[config.mk]
export PLATFORM = ihp-sg13g2
export DESIGN_NAME = rom_port_arbiter_flat
export DESIGN_NICKNAME = d
export VERILOG_FILES = /design/src/rtl/rom_port_arbiter_if.sv /design/src/rtl/rom_port_arbiter.sv /design/src/flat_wrapper.sv
export SDC_FILE = /design/constraint.sdc
export NUM_CORES = 1
export LEC_CHECK = 0
export BUFFER_PORTS_ARGS = -buffer_cell sg13g2_buf_2
export CORE_MARGIN = 20
export CORE_UTILIZATION = 49
export CTS_CLUSTER_DIAMETER = 50
export DETAILED_ROUTE_END_ITERATION = 6
export HOLD_SLACK_MARGIN = 0.03
export MAX_ROUTING_LAYER = Metal4
export PLACE_DENSITY = 0.81
export SLEW_MARGIN = 20
export SYNTH_ARGS = -nofsm -noshare
export SYNTH_HDL_FRONTEND = slang
export SYNTH_SLANG_ARGS = --single-unit
[constraint.sdc]
create_clock -name clk -period 1.2 [get_ports clk]
set_input_delay 0.18 -clock clk [delete_from_list [all_inputs] [get_ports clk]]
set_output_delay 0.18 -clock clk [all_outputs]
set_load 0.01 [all_outputs]
[src/rtl/rom_port_arbiter_if.sv]
// Fetch and load request/response handshake bundle for rom_port_arbiter.
// The slave modport is the arbiter side; master is the requesting core side.
interface rom_port_arbiter_if #(
  parameter int unsigned DATA_WIDTH = 32,
  parameter int unsigned ADDR_WIDTH = 10
);
  logic                  if_req_valid;
  logic [ADDR_WIDTH-1:0] if_req_addr;
  logic                  if_req_ready;
  logic                  if_rsp_valid;
  logic [DATA_WIDTH-1:0] if_rsp_data;
  logic                  if_rsp_ready;

  logic                  ld_req_valid;
  logic [ADDR_WIDTH-1:0] ld_req_addr;
  logic                  ld_req_ready;
  logic                  ld_rsp_valid;
  logic [DATA_WIDTH-1:0] ld_rsp_data;
  logic                  ld_rsp_ready;

  modport slave (
    input  if_req_valid, if_req_addr, if_rsp_ready,
    input  ld_req_valid, ld_req_addr, ld_rsp_ready,
    output if_req_ready, if_rsp_valid, if_rsp_data,
    output ld_req_ready, ld_rsp_valid, ld_rsp_data
  );

  modport master (
    output if_req_valid, if_req_addr, if_rsp_ready,
    output ld_req_valid, ld_req_addr, ld_rsp_ready,
    input  if_req_ready, if_rsp_valid, if_rsp_data,
    input  ld_req_ready, ld_rsp_valid, ld_rsp_data
  );
endinterface

[src/rtl/rom_port_arbiter.sv]
// Round-robin arbiter sharing one combinational-read ROM between a fetch and a
// load port; each port owns a one-entry response buffer (one cycle latency).
module rom_port_arbiter #(
  parameter int unsigned DATA_WIDTH = 32,
  parameter int unsigned ADDR_WIDTH = 10
) (
  input  logic                  clk,
  input  logic                  rst_n,
  rom_port_arbiter_if.slave     bus,
  output logic [ADDR_WIDTH-1:0] rom_addr,
  input  logic [DATA_WIDTH-1:0] rom_rd
);

  localparam int unsigned NPORT = 2;
  localparam int unsigned P_IF  = 0;
  localparam int unsigned P_LD  = 1;

  typedef enum logic {
    BUF_EMPTY = 1'b0,
    BUF_FULL  = 1'b1
  } buf_state_e;

  // Pointer value 0 favours the fetch port on contention.
  localparam logic PTR_IF = 1'b0;
  localparam logic PTR_LD = 1'b1;

  buf_state_e            buf_q  [NPORT];
  buf_state_e            buf_d  [NPORT];
  logic [DATA_WIDTH-1:0] data_q [NPORT];
  logic [DATA_WIDTH-1:0] data_d [NPORT];
  logic                  ptr_q, ptr_d;
  logic [ADDR_WIDTH-1:0] last_addr_q, last_addr_d;

  logic [NPORT-1:0]      req_valid;
  logic [NPORT-1:0]      rsp_ready;
  logic [NPORT-1:0]      elig;
  logic [NPORT-1:0]      grant;

  assign req_valid = {bus.ld_req_valid, bus.if_req_valid};
  assign rsp_ready = {bus.ld_rsp_ready, bus.if_rsp_ready};

  // Eligibility is gated by rst_n so no request is accepted while in reset.
  always_comb begin
    elig = '0;
    for (int i = 0; i < int'(NPORT); i++) begin
      elig[i] = rst_n && req_valid[i] && ((buf_q[i] == BUF_EMPTY) || rsp_ready[i]);
    end
  end

  always_comb begin
    grant = '0;
    ptr_d = ptr_q;
    unique case (elig)
      2'b11:   grant = (ptr_q == PTR_LD) ? 2'b10 : 2'b01;
      default: grant = elig;
    endcase
    if (grant[P_IF]) begin
      ptr_d = PTR_LD;
    end else if (grant[P_LD]) begin
      ptr_d = PTR_IF;
    end
  end

  // ROM address follows the winner, otherwise holds the last granted address.
  always_comb begin
    rom_addr = last_addr_q;
    if (grant[P_LD]) begin
      rom_addr = bus.ld_req_addr;
    end else if (grant[P_IF]) begin
      rom_addr = bus.if_req_addr;
    end
    last_addr_d = rom_addr;
  end

  // Per-port buffer FSM: a grant always (re)loads, a consume without grant empties.
  always_comb begin
    for (int i = 0; i < int'(NPORT); i++) begin
      buf_d[i]  = buf_q[i];
      data_d[i] = data_q[i];
      unique case (buf_q[i])
        BUF_EMPTY: begin
          if (grant[i]) begin
            buf_d[i]  = BUF_FULL;
            data_d[i] = rom_rd;
          end
        end
        BUF_FULL: begin
          if (grant[i]) begin
            buf_d[i]  = BUF_FULL;
            data_d[i] = rom_rd;
          end else if (rsp_ready[i]) begin
            buf_d[i] = BUF_EMPTY;
          end
        end
        default: begin
          buf_d[i] = BUF_EMPTY;
        end
      endcase
    end
  end

  always_ff @(posedge clk or negedge rst_n) begin
    if (!rst_n) begin
      for (int i = 0; i < int'(NPORT); i++) begin
        buf_q[i]  <= BUF_EMPTY;
        data_q[i] <= '0;
      end
      ptr_q       <= PTR_IF;
      last_addr_q <= '0;
    end else begin
      for (int i = 0; i < int'(NPORT); i++) begin
        buf_q[i]  <= buf_d[i];
        data_q[i] <= data_d[i];
      end
      ptr_q       <= ptr_d;
      last_addr_q <= last_addr_d;
    end
  end

  assign bus.if_req_ready = grant[P_IF];
  assign bus.ld_req_ready = grant[P_LD];
  assign bus.if_rsp_valid = (buf_q[P_IF] == BUF_FULL);
  assign bus.ld_rsp_valid = (buf_q[P_LD] == BUF_FULL);
  assign bus.if_rsp_data  = data_q[P_IF];
  assign bus.ld_rsp_data  = data_q[P_LD];

endmodule

[src/flat_wrapper.sv]
// flat-port wrapper written by rule: the top's interface ports become plain ports
module rom_port_arbiter_flat 
#(
  parameter int unsigned DATA_WIDTH = 32,
  parameter int unsigned ADDR_WIDTH = 10
)
  (clk, rst_n, rom_addr, rom_rd, bus_if_req_valid, bus_if_req_addr, bus_if_rsp_ready, bus_ld_req_valid, bus_ld_req_addr, bus_ld_rsp_ready, bus_if_req_ready, bus_if_rsp_valid, bus_if_rsp_data, bus_ld_req_ready, bus_ld_rsp_valid, bus_ld_rsp_data);
  rom_port_arbiter_if #(.DATA_WIDTH(DATA_WIDTH), .ADDR_WIDTH(ADDR_WIDTH)) bus_i ();
  input  logic clk;
  input  logic rst_n;
  output logic [ADDR_WIDTH-1:0] rom_addr;
  input  logic [DATA_WIDTH-1:0] rom_rd;
  input wire logic [$bits(bus_i.if_req_valid)-1:0] bus_if_req_valid;
  input wire logic [$bits(bus_i.if_req_addr)-1:0] bus_if_req_addr;
  input wire logic [$bits(bus_i.if_rsp_ready)-1:0] bus_if_rsp_ready;
  input wire logic [$bits(bus_i.ld_req_valid)-1:0] bus_ld_req_valid;
  input wire logic [$bits(bus_i.ld_req_addr)-1:0] bus_ld_req_addr;
  input wire logic [$bits(bus_i.ld_rsp_ready)-1:0] bus_ld_rsp_ready;
  output wire logic [$bits(bus_i.if_req_ready)-1:0] bus_if_req_ready;
  output wire logic [$bits(bus_i.if_rsp_valid)-1:0] bus_if_rsp_valid;
  output wire logic [$bits(bus_i.if_rsp_data)-1:0] bus_if_rsp_data;
  output wire logic [$bits(bus_i.ld_req_ready)-1:0] bus_ld_req_ready;
  output wire logic [$bits(bus_i.ld_rsp_valid)-1:0] bus_ld_rsp_valid;
  output wire logic [$bits(bus_i.ld_rsp_data)-1:0] bus_ld_rsp_data;
  assign bus_i.if_req_valid = bus_if_req_valid;
  assign bus_i.if_req_addr = bus_if_req_addr;
  assign bus_i.if_rsp_ready = bus_if_rsp_ready;
  assign bus_i.ld_req_valid = bus_ld_req_valid;
  assign bus_i.ld_req_addr = bus_ld_req_addr;
  assign bus_i.ld_rsp_ready = bus_ld_rsp_ready;
  assign bus_if_req_ready = bus_i.if_req_ready;
  assign bus_if_rsp_valid = bus_i.if_rsp_valid;
  assign bus_if_rsp_data = bus_i.if_rsp_data;
  assign bus_ld_req_ready = bus_i.ld_req_ready;
  assign bus_ld_rsp_valid = bus_i.ld_rsp_valid;
  assign bus_ld_rsp_data = bus_i.ld_rsp_data;
  rom_port_arbiter #(.DATA_WIDTH(DATA_WIDTH), .ADDR_WIDTH(ADDR_WIDTH)) u_core (.clk(clk), .rst_n(rst_n), .bus(bus_i), .rom_addr(rom_addr), .rom_rd(rom_rd));
endmodule
==> results by group, run 1 <==
Run status
  – Status: finished with violations
  – Failing checks: max-fanout violations, negative setup slack

Cells and area
  – Fin area: 7770 µm²
  – Fin util: 67.7%
  – Share of cells above drive strength 1: 43.0%
  – Area grow syn2layout: 33.3%
  – Final Instance Count excl. Fillers: 419
  – Total of fill cells in the finished design: 528
  – Ant diodes: 0
  – Final net count: 476

Detailed routing
  – Per-cell routed wire length: 28.6 µm
  – DRC: 0
  – Vias per Instance: 5.25
  – First-pass DRT Iterations: 4
  – Initial drt markers: 71
  – Post-route antenna net violation count: 0
  – DRT Wirelength: 12000 µm
  – DR vias: 2198

STA
  – RSZ-0062 raised after global routing: yes
  – Final setup violation count: 22
  – Worst Tran Pin Value: 0.216 ns
  – Max-fanout violation count: 1
  – Min Tclk post-route: 1.51 ns
  – Final Slew Violations: 0
  – Final worst-path cycle share: 126%
  – Worst Clk Skew: 0.00211 ns
  – Max Freq: 0.661 GHz
  – Slew headroom: 91.4%
  – Setup WS post-layout: -0.312 ns
  – Final hold violation count: 0

Synth
  – Post-Syn Instances: 206
  – Synthesized area: 5830 µm²
  – Avg Inst Size Synth: 28.3 µm²
  – Synth unique cells: 16
  – Flop and latch count out of synthesis: 77
  – Net Count, Synth: 264
  – Seq/Total Area, Yosys: 64.7%
  – Ys Warns: 1

GRT
  – Largest net degree at the start of global routing: 17
  – Gr usage total: 10.3%
  – Global-route wire length before repair: 17800 µm
  – Initial antenna violation count: 0
  – Vias in the first global route: 2612
  – Gr ovfl total: 0

Placement
  – Final HPWL DP: 9330 µm
  – Buffers on Ports: 135
  – Post-DP Area: 7070 µm²
  – Placed instance count: 372
  – Gp weighted congestion: 0.694

Floorplan
  – Die ar.: 22200 µm²
  – Num ports: 136
  – Row count: 28
  – Initial Utilization: 50.8%
  – Tap cells: 0
  – CORE AREA: 11500 µm²
  – Die height: 149 µm
  – Die width: 149 µm

Power
  – Leakage: 0.297 µW
  – Peak VDD IR: 11.9 mV
  – Pwr dens: 937 nW/µm²

Critical path
  – Setup CP Type: flip-flop to output port
  – CP endpoint kind: output port
  – Reg2reg start: u_core.bus.ld_rsp_valid
  – Worst endpoint required time: 1.02 ns
  – Worst-path maximum fanout: 4
  – Data arrival, critical path: 1.33 ns
  – R2R setup slack: -0.24 ns
  – Worst Setup SP: u_core.bus.ld_rsp_valid
  – Critical Path End: rom_addr[7]
  – Crit path launch type: flip-flop
  – Reg2Reg Depth: 13
  – Worst r2r dst: u_core.last_addr_q[6]

Min path
  – HP Class: input port to flip-flop

CTS
  – Worst-Skew Late Latency: 0.32 ns
  – Clk sink count: 77
  – CTS tree: built
  – Clk slew on worst S/H paths: 0.03 ns
  – Longest Clk Path Bufs: 2
  – CTS H-Tree Depth: 4
  – CTS Buf Count: 17
  – Clock Root Buffer: buf_4

Job
  – Max-cap viol count: 0
-- layout by cell type (no fill, tap or decap) --
cell type / instances
a21o_1: 1
a21oi_2: 2
a221oi_1: 11
and2_1: 1
buf_1: 53
buf_2: 138
buf_4: 4
buf_8: 25
dfrbpq_1: 77
dlygate4sd3_1: 1
inv_1: 25
mux2_1: 60
mux2_2: 5
nand2_1: 1
nand2b_1: 1
nand3_1: 1
nor2b_1: 6
nor2b_2: 6
or2_1: 1
-- state kept, by name (all words and copies together) (netlist names) --
register                 cells
u_core.bus.if_rsp_valid      1
u_core.bus.ld_rsp_data      32
u_core.ptr_q                 1
u_core.last_addr_q          10
u_core.bus.ld_rsp_valid      1
u_core.bus.if_rsp_data      32
-- cells in the mapped netlist --
library cell	count	area, µm²
nand3_1	1	9.07
nand2_1	1	7.26
inv_1	22	120
buf_8	3	70.8
mux2_2	5	99.8
nand2b_1	1	9.07
dfrbpq_1	77	3770
or2_1	1	9.07
mux2_1	60	1090
buf_16	7	318
and2_1	1	9.07
a21o_1	1	12.7
nor2b_1	12	109
a21oi_2	2	29.0
buf_2	1	9.07
a221oi_1	11	160
-- layout make-up --
type                       count  area [µm²]  area share [%]
clock buffer                  17         392            5.04
clock inverter                 3        16.3           0.210
inverter                      22         120            1.54
multi-input combinational     96        1560            20.1
sequential                    77        3770            48.5
timing repair buffer         204        1910            24.6
-- power by group --
| part | total [µW] | switching [µW] | internal, µW |
|---|---|---|---|
| registers | 4340 | 179 | 4160 |
| clock network | 1650 | 644 | 1010 |
| logic | 1300 | 537 | 758 |
-- what timing repair did --
item | in CTS | in global routing
setup buffers | 31 | 6
hold buffers | 0 | 1
pin swaps | 1 | 1
setup endpoints to repair | 14 | 87
endpoints found under the hold margin | 0 | 1
gates cloned | 0 | 0
resized for setup | 9 | 8
-- through the flow --
step           hold WS [ns]  TNS (ns)  setup WS (ns)  total power [µW]
2_1_floorplan         0.277         0          0.200              4940
3_3_place_gp          0.294    -0.217        -0.0285              5570
3_5_place_dp          0.309    -0.913        -0.0695              5600
4_1_cts              0.0376     -4.05         -0.259              7330
5_1_grt              0.0304     -7.15         -0.384              7560
6_report             0.0534     -3.27         -0.312              7290
-- how the worst min path moves through the flow --
stage,from,end,slack (ns),depth (start not counted)
after floorplan,rst_n,u_core.bus.if_rsp_data[0],0.28,0
after global placement,u_core.last_addr_q[6],u_core.last_addr_q[6],0.29,2
after detailed placement,u_core.last_addr_q[6],u_core.last_addr_q[6],0.31,2
after CTS,rom_rd[6],u_core.bus.ld_rsp_data[6],0.04,2
after global routing,rom_rd[8],u_core.bus.ld_rsp_data[8],0.03,2
final,rom_rd[11],u_core.bus.if_rsp_data[11],0.05,2
-- critical path, cell delays in order (launching register included) --
cell      delay, ns
dfrbpq_1       0.18
nand2b_1       0.09
a221oi_1       0.21
buf_2          0.16
buf_2          0.09
nor2b_1        0.11
a221oi_1       0.06
buf_2          0.12
-- routing by layer --
| layer | GRT usage [%] | up-vias | routed length (µm) |
|---|---|---|---|
| Metal1 | - | 1195 | - |
| Metal2 | 17.6 | 983 | 6170 |
| Metal3 | 12.5 | 20 | 5690 |
| Metal4 | 0.275 | 0 | 127 |
| Metal5 | - | - | 0 |
-- cells by family after synthesis --
group / after synthesis / synth area share, %
DFF: 77 / 64.7
AOI/OAI and AO/OA: 14 / 3.45
buffers and inverters: 33 / 8.87
muxes: 65 / 20.4
and+or+nand+nor: 17 / 2.61
Power figures use the tool's default switching activity.
==> run 2: changes to the inputs <==
==> constraint.sdc (replaced) <==
create_clock -name clk -period 1.2 [get_ports clk]
set_input_delay 0.12 -clock clk [delete_from_list [all_inputs] [get_ports clk]]
set_output_delay 0.12 -clock clk [all_outputs]
set_load 0.01 [all_outputs]
==> run 2 against run 1 <==
Effect of this change:
- the run still ends with max-fanout violations, negative setup slack unresolved
- register-to-register slack improved by 0.07 ns
- global-route usage rose by 1.5 points
- die area did not move
- sequential cell count did not move
- sequential share of layout area fell by 4.3 points
- largest power group unchanged
- clock-buffer cell count did not move
- sequential power barely moved
- core utilization rose by 6.7 points
==> results by group, run 2 (synthesis gave the netlist of run 1 again) <==
STA
  – Worst Tran Pin Value: 0.228 ns (+0.0113 ns)
  – Final setup violation count: 18 (-18%)
  – Min Tclk post-route: 1.43 ns (-0.0801 ns)
  – Final Slew Violations: 0 (unchanged)
  – Final hold violation count: 0 (unchanged)
  – Slew headroom: 90.9% (-0.45 points)
  – Worst Clk Skew: 0.00298 ns (+0.000869 ns)
  – Final worst-path cycle share: 119% (-6.7 points)
  – Max-fanout violation count: 1 (unchanged)
  – Setup WS post-layout: -0.232 ns (+0.0801 ns)
  – Max Freq: 0.698 GHz (+5.6%)
  – Setup TNS Final: -2.20 ns (+1.07 ns)
  – RSZ-0062 raised after global routing: yes

Detailed routing
  – DR vias: 2455 (+12%)
  – WL Metal3: 5940 µm (+4.5%)
  – DRT Wirelength: 13800 µm (+15%)
  – Post-route antenna net violation count: 0 (unchanged)
  – Metal2 WL: 7800 µm (+26%)
  – Vias per Instance: 5.40 (+2.9%)
  – DRC: 0 (unchanged)
  – DR WL Metal4: 99 µm (-22%)
  – Initial drt markers: 116 (+63%)
  – Per-cell routed wire length: 30.4 µm (+6.3%)
  – First-pass DRT Iterations: 4 (unchanged)

Job
  – Max-cap viol count: 0 (unchanged)

Cells and area
  – Footprint of the multi-input gates: 1570 µm² (+0.23%)
  – Fin util: 74.4% (+6.7 points)
  – Ant diodes: 0 (unchanged)
  – Most frequent cells in the layout: 143 x buf_2, 75 x dfrbpq_1, 60 x mux2_1
  – Reg area: 3780 µm² (about the same)
  – Area grow syn2layout: 46.4%
  – Share of cells above drive strength 1: 42.9% (-0.10 points)
  – Most common cell after layout, fill and taps aside: buf_2
  – Final net count: 512 (+7.6%)
  – Total of fill cells in the finished design: 452 (-14%)
  – Final Instance Count excl. Fillers: 455 (+8.6%)

GRT
  – Vias in the first global route: 2707 (+3.6%)
  – Initial antenna violation count: 0 (unchanged)
  – Gr usage total: 11.8% (+1.5 points)
  – Global-route wire length before repair: 20200 µm (+13%)
  – Gr ovfl total: 0 (unchanged)
  – Largest net degree at the start of global routing: 17 (unchanged)

Critical path
  – Reg2Reg Depth: 13 (unchanged)
  – R2R setup slack: -0.17 ns (+0.07 ns)
  – CP endpoint kind: output port
  – Reg2reg start: u_core.ptr_q
  – Worst endpoint required time: 1.08 ns (+0.06 ns)
  – Critical Path End: rom_addr[0]
  – CP top delay family: buffers and inverters
  – Crit path cell chain: and2_1 -> a221oi_1 -> buf_2 -> buf_8 -> buf_8 -> nor2b_2 -> a221oi_1 -> buf_1 -> buf_2
  – Worst-path maximum fanout: 6 (+2)
  – Setup CP Type: flip-flop to output port
  – Crit. path cell count: 9 (+2)
  – CP bufs+invs: 5 (+2)
  – Worst r2r dst: u_core.last_addr_q[0]
  – Crit path launch type: flip-flop
  – Data arrival, critical path: 1.31 ns (-0.02 ns)
  – Worst Setup SP: u_core.ptr_q
  – CP max stage cell: dfrbpq_2
  – CP max stage delay: 0.19 ns (-0.02 ns)

Power
  – Sw Ratio: 19.2% (+0.53 points)
  – NetSw: 1430 µW (+5.3%)
  – Leakage: 0.271 µW (-8.7%)
  – Pwr dens: 874 nW/µm² (-6.8%)
  – Combinational share of power: 19.4% (+1.6 points)
  – Int Power: 6030 µW (+1.7%)
  – Clock power share: 22.2% (-0.5 points)
  – Sequential power share: 58.4% (-1.1 points)
  – Peak VDD IR: 10.5 mV (-12%)

Placement
  – Buffers on Ports: 135 (unchanged)
  – Final HPWL DP: 9800 µm (+5.0%)
  – Pre-CTS WS: 0.0200 ns (+0.0895 ns)
  – Placed instance count: 362 (-2.7%)
  – Gp weighted congestion: 0.705 (+1.6%)

CTS
  – Clk sink count: 77 (unchanged)
  – CTS tree: built
  – Clk slew on worst S/H paths: 0.03 ns (about the same)
  – Longest Clk Path Bufs: 2 (unchanged)
  – CTS Buf Count: 17 (unchanged)
  – Clock Root Buffer: buf_4
  – Worst-Skew Late Latency: 0.33 ns (about the same)
  – CTS H-Tree Depth: 4 (unchanged)

Floorplan
  – Die width: 149 µm (unchanged)
  – Row count: 28 (unchanged)
  – CORE AREA: 11500 µm² (unchanged)
  – Die height: 149 µm (unchanged)
  – Tap cells: 0 (unchanged)
  – Num ports: 136 (unchanged)
  – Die ar.: 22200 µm² (unchanged)
  – Initial Utilization: 50.8% (unchanged)

Run status
  – Status: finished with violations
  – Failing checks: max-fanout violations, negative setup slack

Min path
  – HP Class: input port to flip-flop
run 2: metrics by stage:
stage | power (µW) | hold slack [ns] | area (µm²)
after floorplan | 4940 | 0.217 | 5830
after global placement | 5560 | 0.293 | 7030
after detailed placement | 5600 | 0.297 | 7030
after CTS | 7430 | 0.0344 | 8400
after global routing | 7720 | 0.0515 | 8540
final | 7460 | 0.0651 | 8540
run 2: cell type report:
class	count	share of cell area, %
Clock buffer	17	4.59
Multi-Input combinational cell	96	18.4
Sequential cell	77	44.2
Clock inverter	3	0.191
Timing Repair Buffer	240	31.2
Inverter	22	1.40
run 2: how the worst min path moves through the flow:
| stage | cells after the start | slack (ns) | startpoint | endpoint |
|---|---|---|---|---|
| 6_report | 4 | 0.07 | bus_ld_req_addr[1] | u_core.last_addr_q[1] |
| 2_1_floorplan | 0 | 0.22 | rst_n | u_core.bus.if_rsp_data[0] |
| 3_3_place_gp | 2 | 0.29 | u_core.last_addr_q[8] | u_core.last_addr_q[8] |
| 4_1_cts | 4 | 0.03 | bus_if_req_addr[5] | u_core.last_addr_q[5] |
| 3_5_place_dp | 2 | 0.30 | u_core.last_addr_q[3] | u_core.last_addr_q[3] |
| 5_1_grt | 4 | 0.05 | bus_ld_req_addr[1] | u_core.last_addr_q[1] |
run 2: tightest hold or removal path: stages:
cell	delay (ns)
buf_2	0.06
inv_1	0.03
a221oi_1	0.08
buf_1	0.07
run 2: repair_timing:
action,in CTS,in global routing
endpoints found under the hold margin,69,1
cloned,0,0
hold buffers,40,1
setup buffers,36,11
pin swaps,6,7
gates resized for setup,19,15
endpoints found under the setup margin,12,62
run 2: power groups by stage:
stage / clock, µW / combinational, µW / sequential (µW)
4_1_cts: 1690 / 1390 / 4350
2_1_floorplan: 0 / 507 / 4440
3_3_place_gp: 0 / 1200 / 4360
6_report: 1660 / 1450 / 4360
3_5_place_dp: 0 / 1230 / 4370
5_1_grt: 1780 / 1550 / 4400
run 2: metal layers:
| metal | GRT usage [%] | part of all wire (%) | vias up |
|---|---|---|---|
| Metal5 | - | 0 | - |
| Metal2 | 22.5 | 56 | 1151 |
| Metal1 | - | - | 1273 |
| Metal3 | 12.6 | 43 | 31 |
| Metal4 | 0 | 0.72 | 0 |
==> run 3: changes to the inputs <==
- CORE_ASPECT_RATIO: not set -> 0.8
- CORE_UTILIZATION: 49 -> 51
- CTS_BUF_LIST: not set -> sg13g2_buf_4 sg13g2_buf_8
- PLACE_DENSITY: 0.81 -> 0.84
==> run 3 against run 2 <==
Effect of this change:
- the run still ends with max-fanout violations, negative setup slack unresolved
- sequential cell count unchanged
- die area down 2.6%
- wire length grew 4.6%
- final cell count increased by 2.4%
- highest routed layer unchanged
==> results by group, run 3 (synthesis gave the netlist of run 1 again) <==
Run status
  – Status: finished with violations
  – Failing checks: max-fanout violations, negative setup slack

STA
  – RSZ-0062 raised after global routing: yes
  – Setup WS post-layout: -0.324 ns (-0.0922 ns)
  – Worst Tran Pin Value: 0.246 ns (+0.0186 ns)
  – Final setup violation count: 24 (+6)
  – Worst Clk Skew: 0.00501 ns (+0.00203 ns)
  – Final hold violation count: 0 (unchanged)
  – Final worst-path cycle share: 127% (+7.7 points)
  – Max Freq: 0.656 GHz (-6.1%)
  – Max-fanout violation count: 1 (unchanged)
  – Slew headroom: 90.2% (-0.74 points)
  – Min Tclk post-route: 1.52 ns (+0.0922 ns)
  – Final Slew Violations: 0 (unchanged)

Detailed routing
  – WL Metal3: 6750 µm (+14%)
  – Metal2 WL: 7460 µm (-4.4%)
  – Vias per Instance: 5.47 (+1.5%)
  – DRT Wirelength: 14500 µm (+4.6%)
  – Initial drt markers: 128 (+10%)
  – First-pass DRT Iterations: 4 (unchanged)
  – Top sig layer: Metal4
  – DR WL Metal4: 265 µm (+170%)
  – DRC: 0 (unchanged)
  – Per-cell routed wire length: 31.1 µm (+2.1%)
  – DR vias: 2551 (+3.9%)
  – Post-route antenna net violation count: 0 (unchanged)

CTS
  – Clk sink count: 77 (unchanged)
  – Worst-Skew Late Latency: 0.34 ns (about the same)
  – CTS Buf Count: 17 (unchanged)
  – CTS H-Tree Depth: 4 (unchanged)
  – Clk slew on worst S/H paths: 0.04 ns (about the same)
  – Clock Root Buffer: buf_4
  – CTS tree: built
  – Longest Clk Path Bufs: 2 (unchanged)

Critical path
  – Crit. path cell count: 13 (+4)
  – Reg2Reg Depth: 13 (unchanged)
  – CP bufs+invs: 9 (+4)
  – CP top delay family: buffers and inverters
  – Crit path cell chain: nand2b_1 -> a221oi_1 -> buf_2 -> buf_8 -> nor2b_2 -> a221oi_1 -> buf_1 -> buf_2 -> buf_2 -> buf_2 -> buf_1 -> buf_1 -> buf_1
  – Worst endpoint required time: 1.42 ns (+0.34 ns)
  – CP max stage cell: a221oi_1
  – CP max stage delay: 0.21 ns (+0.02 ns)
  – Crit path launch type: flip-flop
  – Data arrival, critical path: 1.74 ns (+0.43 ns)
  – Worst-path maximum fanout: 3 (-3)
  – Setup CP Type: flip-flop to flip-flop
  – CP endpoint kind: flip-flop

Cells and area
  – Share of cells above drive strength 1: 41.6% (-1.2 points)
  – Final Instance Count excl. Fillers: 466 (+2.4%)
  – Area grow syn2layout: 50.1%
  – Fin util: 81.1% (+6.7 points)
  – Most common cell after layout, fill and taps aside: buf_2
  – Most frequent cells in the layout: 145 x buf_2, 77 x dfrbpq_1, 60 x mux2_1
  – Final net count: 523 (+2.1%)
  – Ant diodes: 0 (unchanged)

Power
  – Leakage: 0.228 µW (-16%)
  – Peak VDD IR: 7.06 mV (-33%)
  – Pwr dens: 859 nW/µm² (-1.7%)

GRT
  – Gr ovfl total: 0 (unchanged)
  – Largest net degree at the start of global routing: 17 (unchanged)
  – Gr usage total: 12.4% (+0.59 points)
  – Vias in the first global route: 2726 (+0.70%)
  – Initial antenna violation count: 0 (unchanged)
  – Global-route wire length before repair: 20600 µm (+1.9%)

Placement
  – Buffers on Ports: 135 (unchanged)
  – Gp weighted congestion: 0.748 (+6.1%)
  – Final HPWL DP: 10200 µm (+4.3%)
  – Placed instance count: 361 (-0.28%)

Job
  – Max-cap viol count: 0 (unchanged)

Floorplan
  – Initial Utilization: 54.0% (+3.2 points)
  – Die height: 136 µm (-9.0%)
  – CORE AREA: 10800 µm² (-5.9%)
  – Row count: 24 (-14%)
  – Die ar.: 21600 µm² (-2.6%)
  – Num ports: 136 (unchanged)
  – Die width: 160 µm (+7.0%)
  – Tap cells: 0 (unchanged)

Min path
  – Hold path depth: 4 (unchanged)
  – HP Class: input port to flip-flop
[run 3: through the flow]
stage	TNS (ns)	instance area [µm²]	total power (µW)	hold WS, ns	setup WS (ns)
after floorplan	0	5830	4940	0.217	0.227
after CTS	-2.25	8280	7420	0.0364	-0.210
after global placement	0	7000	5560	0.301	0.0306
after detailed placement	-0.0568	7000	5610	0.301	-0.0298
final	-3.48	8750	7520	0.0501	-0.324
after global routing	-7.22	8750	7770	0.0435	-0.415
[run 3: worst paths after layout]
| check | start | to | slack, ns |
|---|---|---|---|
| hold / removal | bus_if_req_addr[2] | u_core.last_addr_q[2] | 0.05 |
| setup / recovery | u_core.bus.ld_rsp_valid | u_core.last_addr_q[4] | -0.32 |
| min in group asynchronous | rst_n | u_core.bus.if_rsp_data[3] | 0.26 |
| max in group asynchronous | rst_n | u_core.last_addr_q[0] | 0.45 |
| setup reg to reg | u_core.bus.ld_rsp_valid | u_core.last_addr_q[4] | -0.32 |
| hold reg to reg | u_core.bus.if_rsp_data[26] | u_core.bus.if_rsp_data[26] | 0.32 |
[run 3: tightest hold or removal path: cells and delay by family]
kind	cells	cell delay [ns]
buf+inv	2	0.13
simple gates	1	0.05
compound gates	1	0.05
[run 3: cell type report]
| class | instances | area, µm² |
|---|---|---|
| sequential | 77 | 3770 |
| timing repair buffer | 251 | 2890 |
| fill | 352 | 2040 |
| multi-input combinational | 96 | 1560 |
| clock buffer | 17 | 392 |
| clock inverter | 3 | 16.3 |
| inverter | 22 | 120 |
[run 3: power by group]
part	total (µW)	switching, µW	internal (µW)
Sequential	4360	200	4160
Clock	1670	660	1010
Combinational	1490	607	887
[run 3: metal layers]
layer	GRT usage, %	vias to the layer above
Metal1	-	1290
Metal5	-	-
Metal2	21.8	1208
Metal4	0	0
Metal3	14.5	53
[run 3: repair_timing]
action | in CTS | in global routing
hold buffers | 35 | 0
gates resized for setup | 15 | 31
pin swaps | 4 | 7
setup buffers | 26 | 25
hold endpoints to repair | 67 | 0
endpoints found under the setup margin | 11 | 57
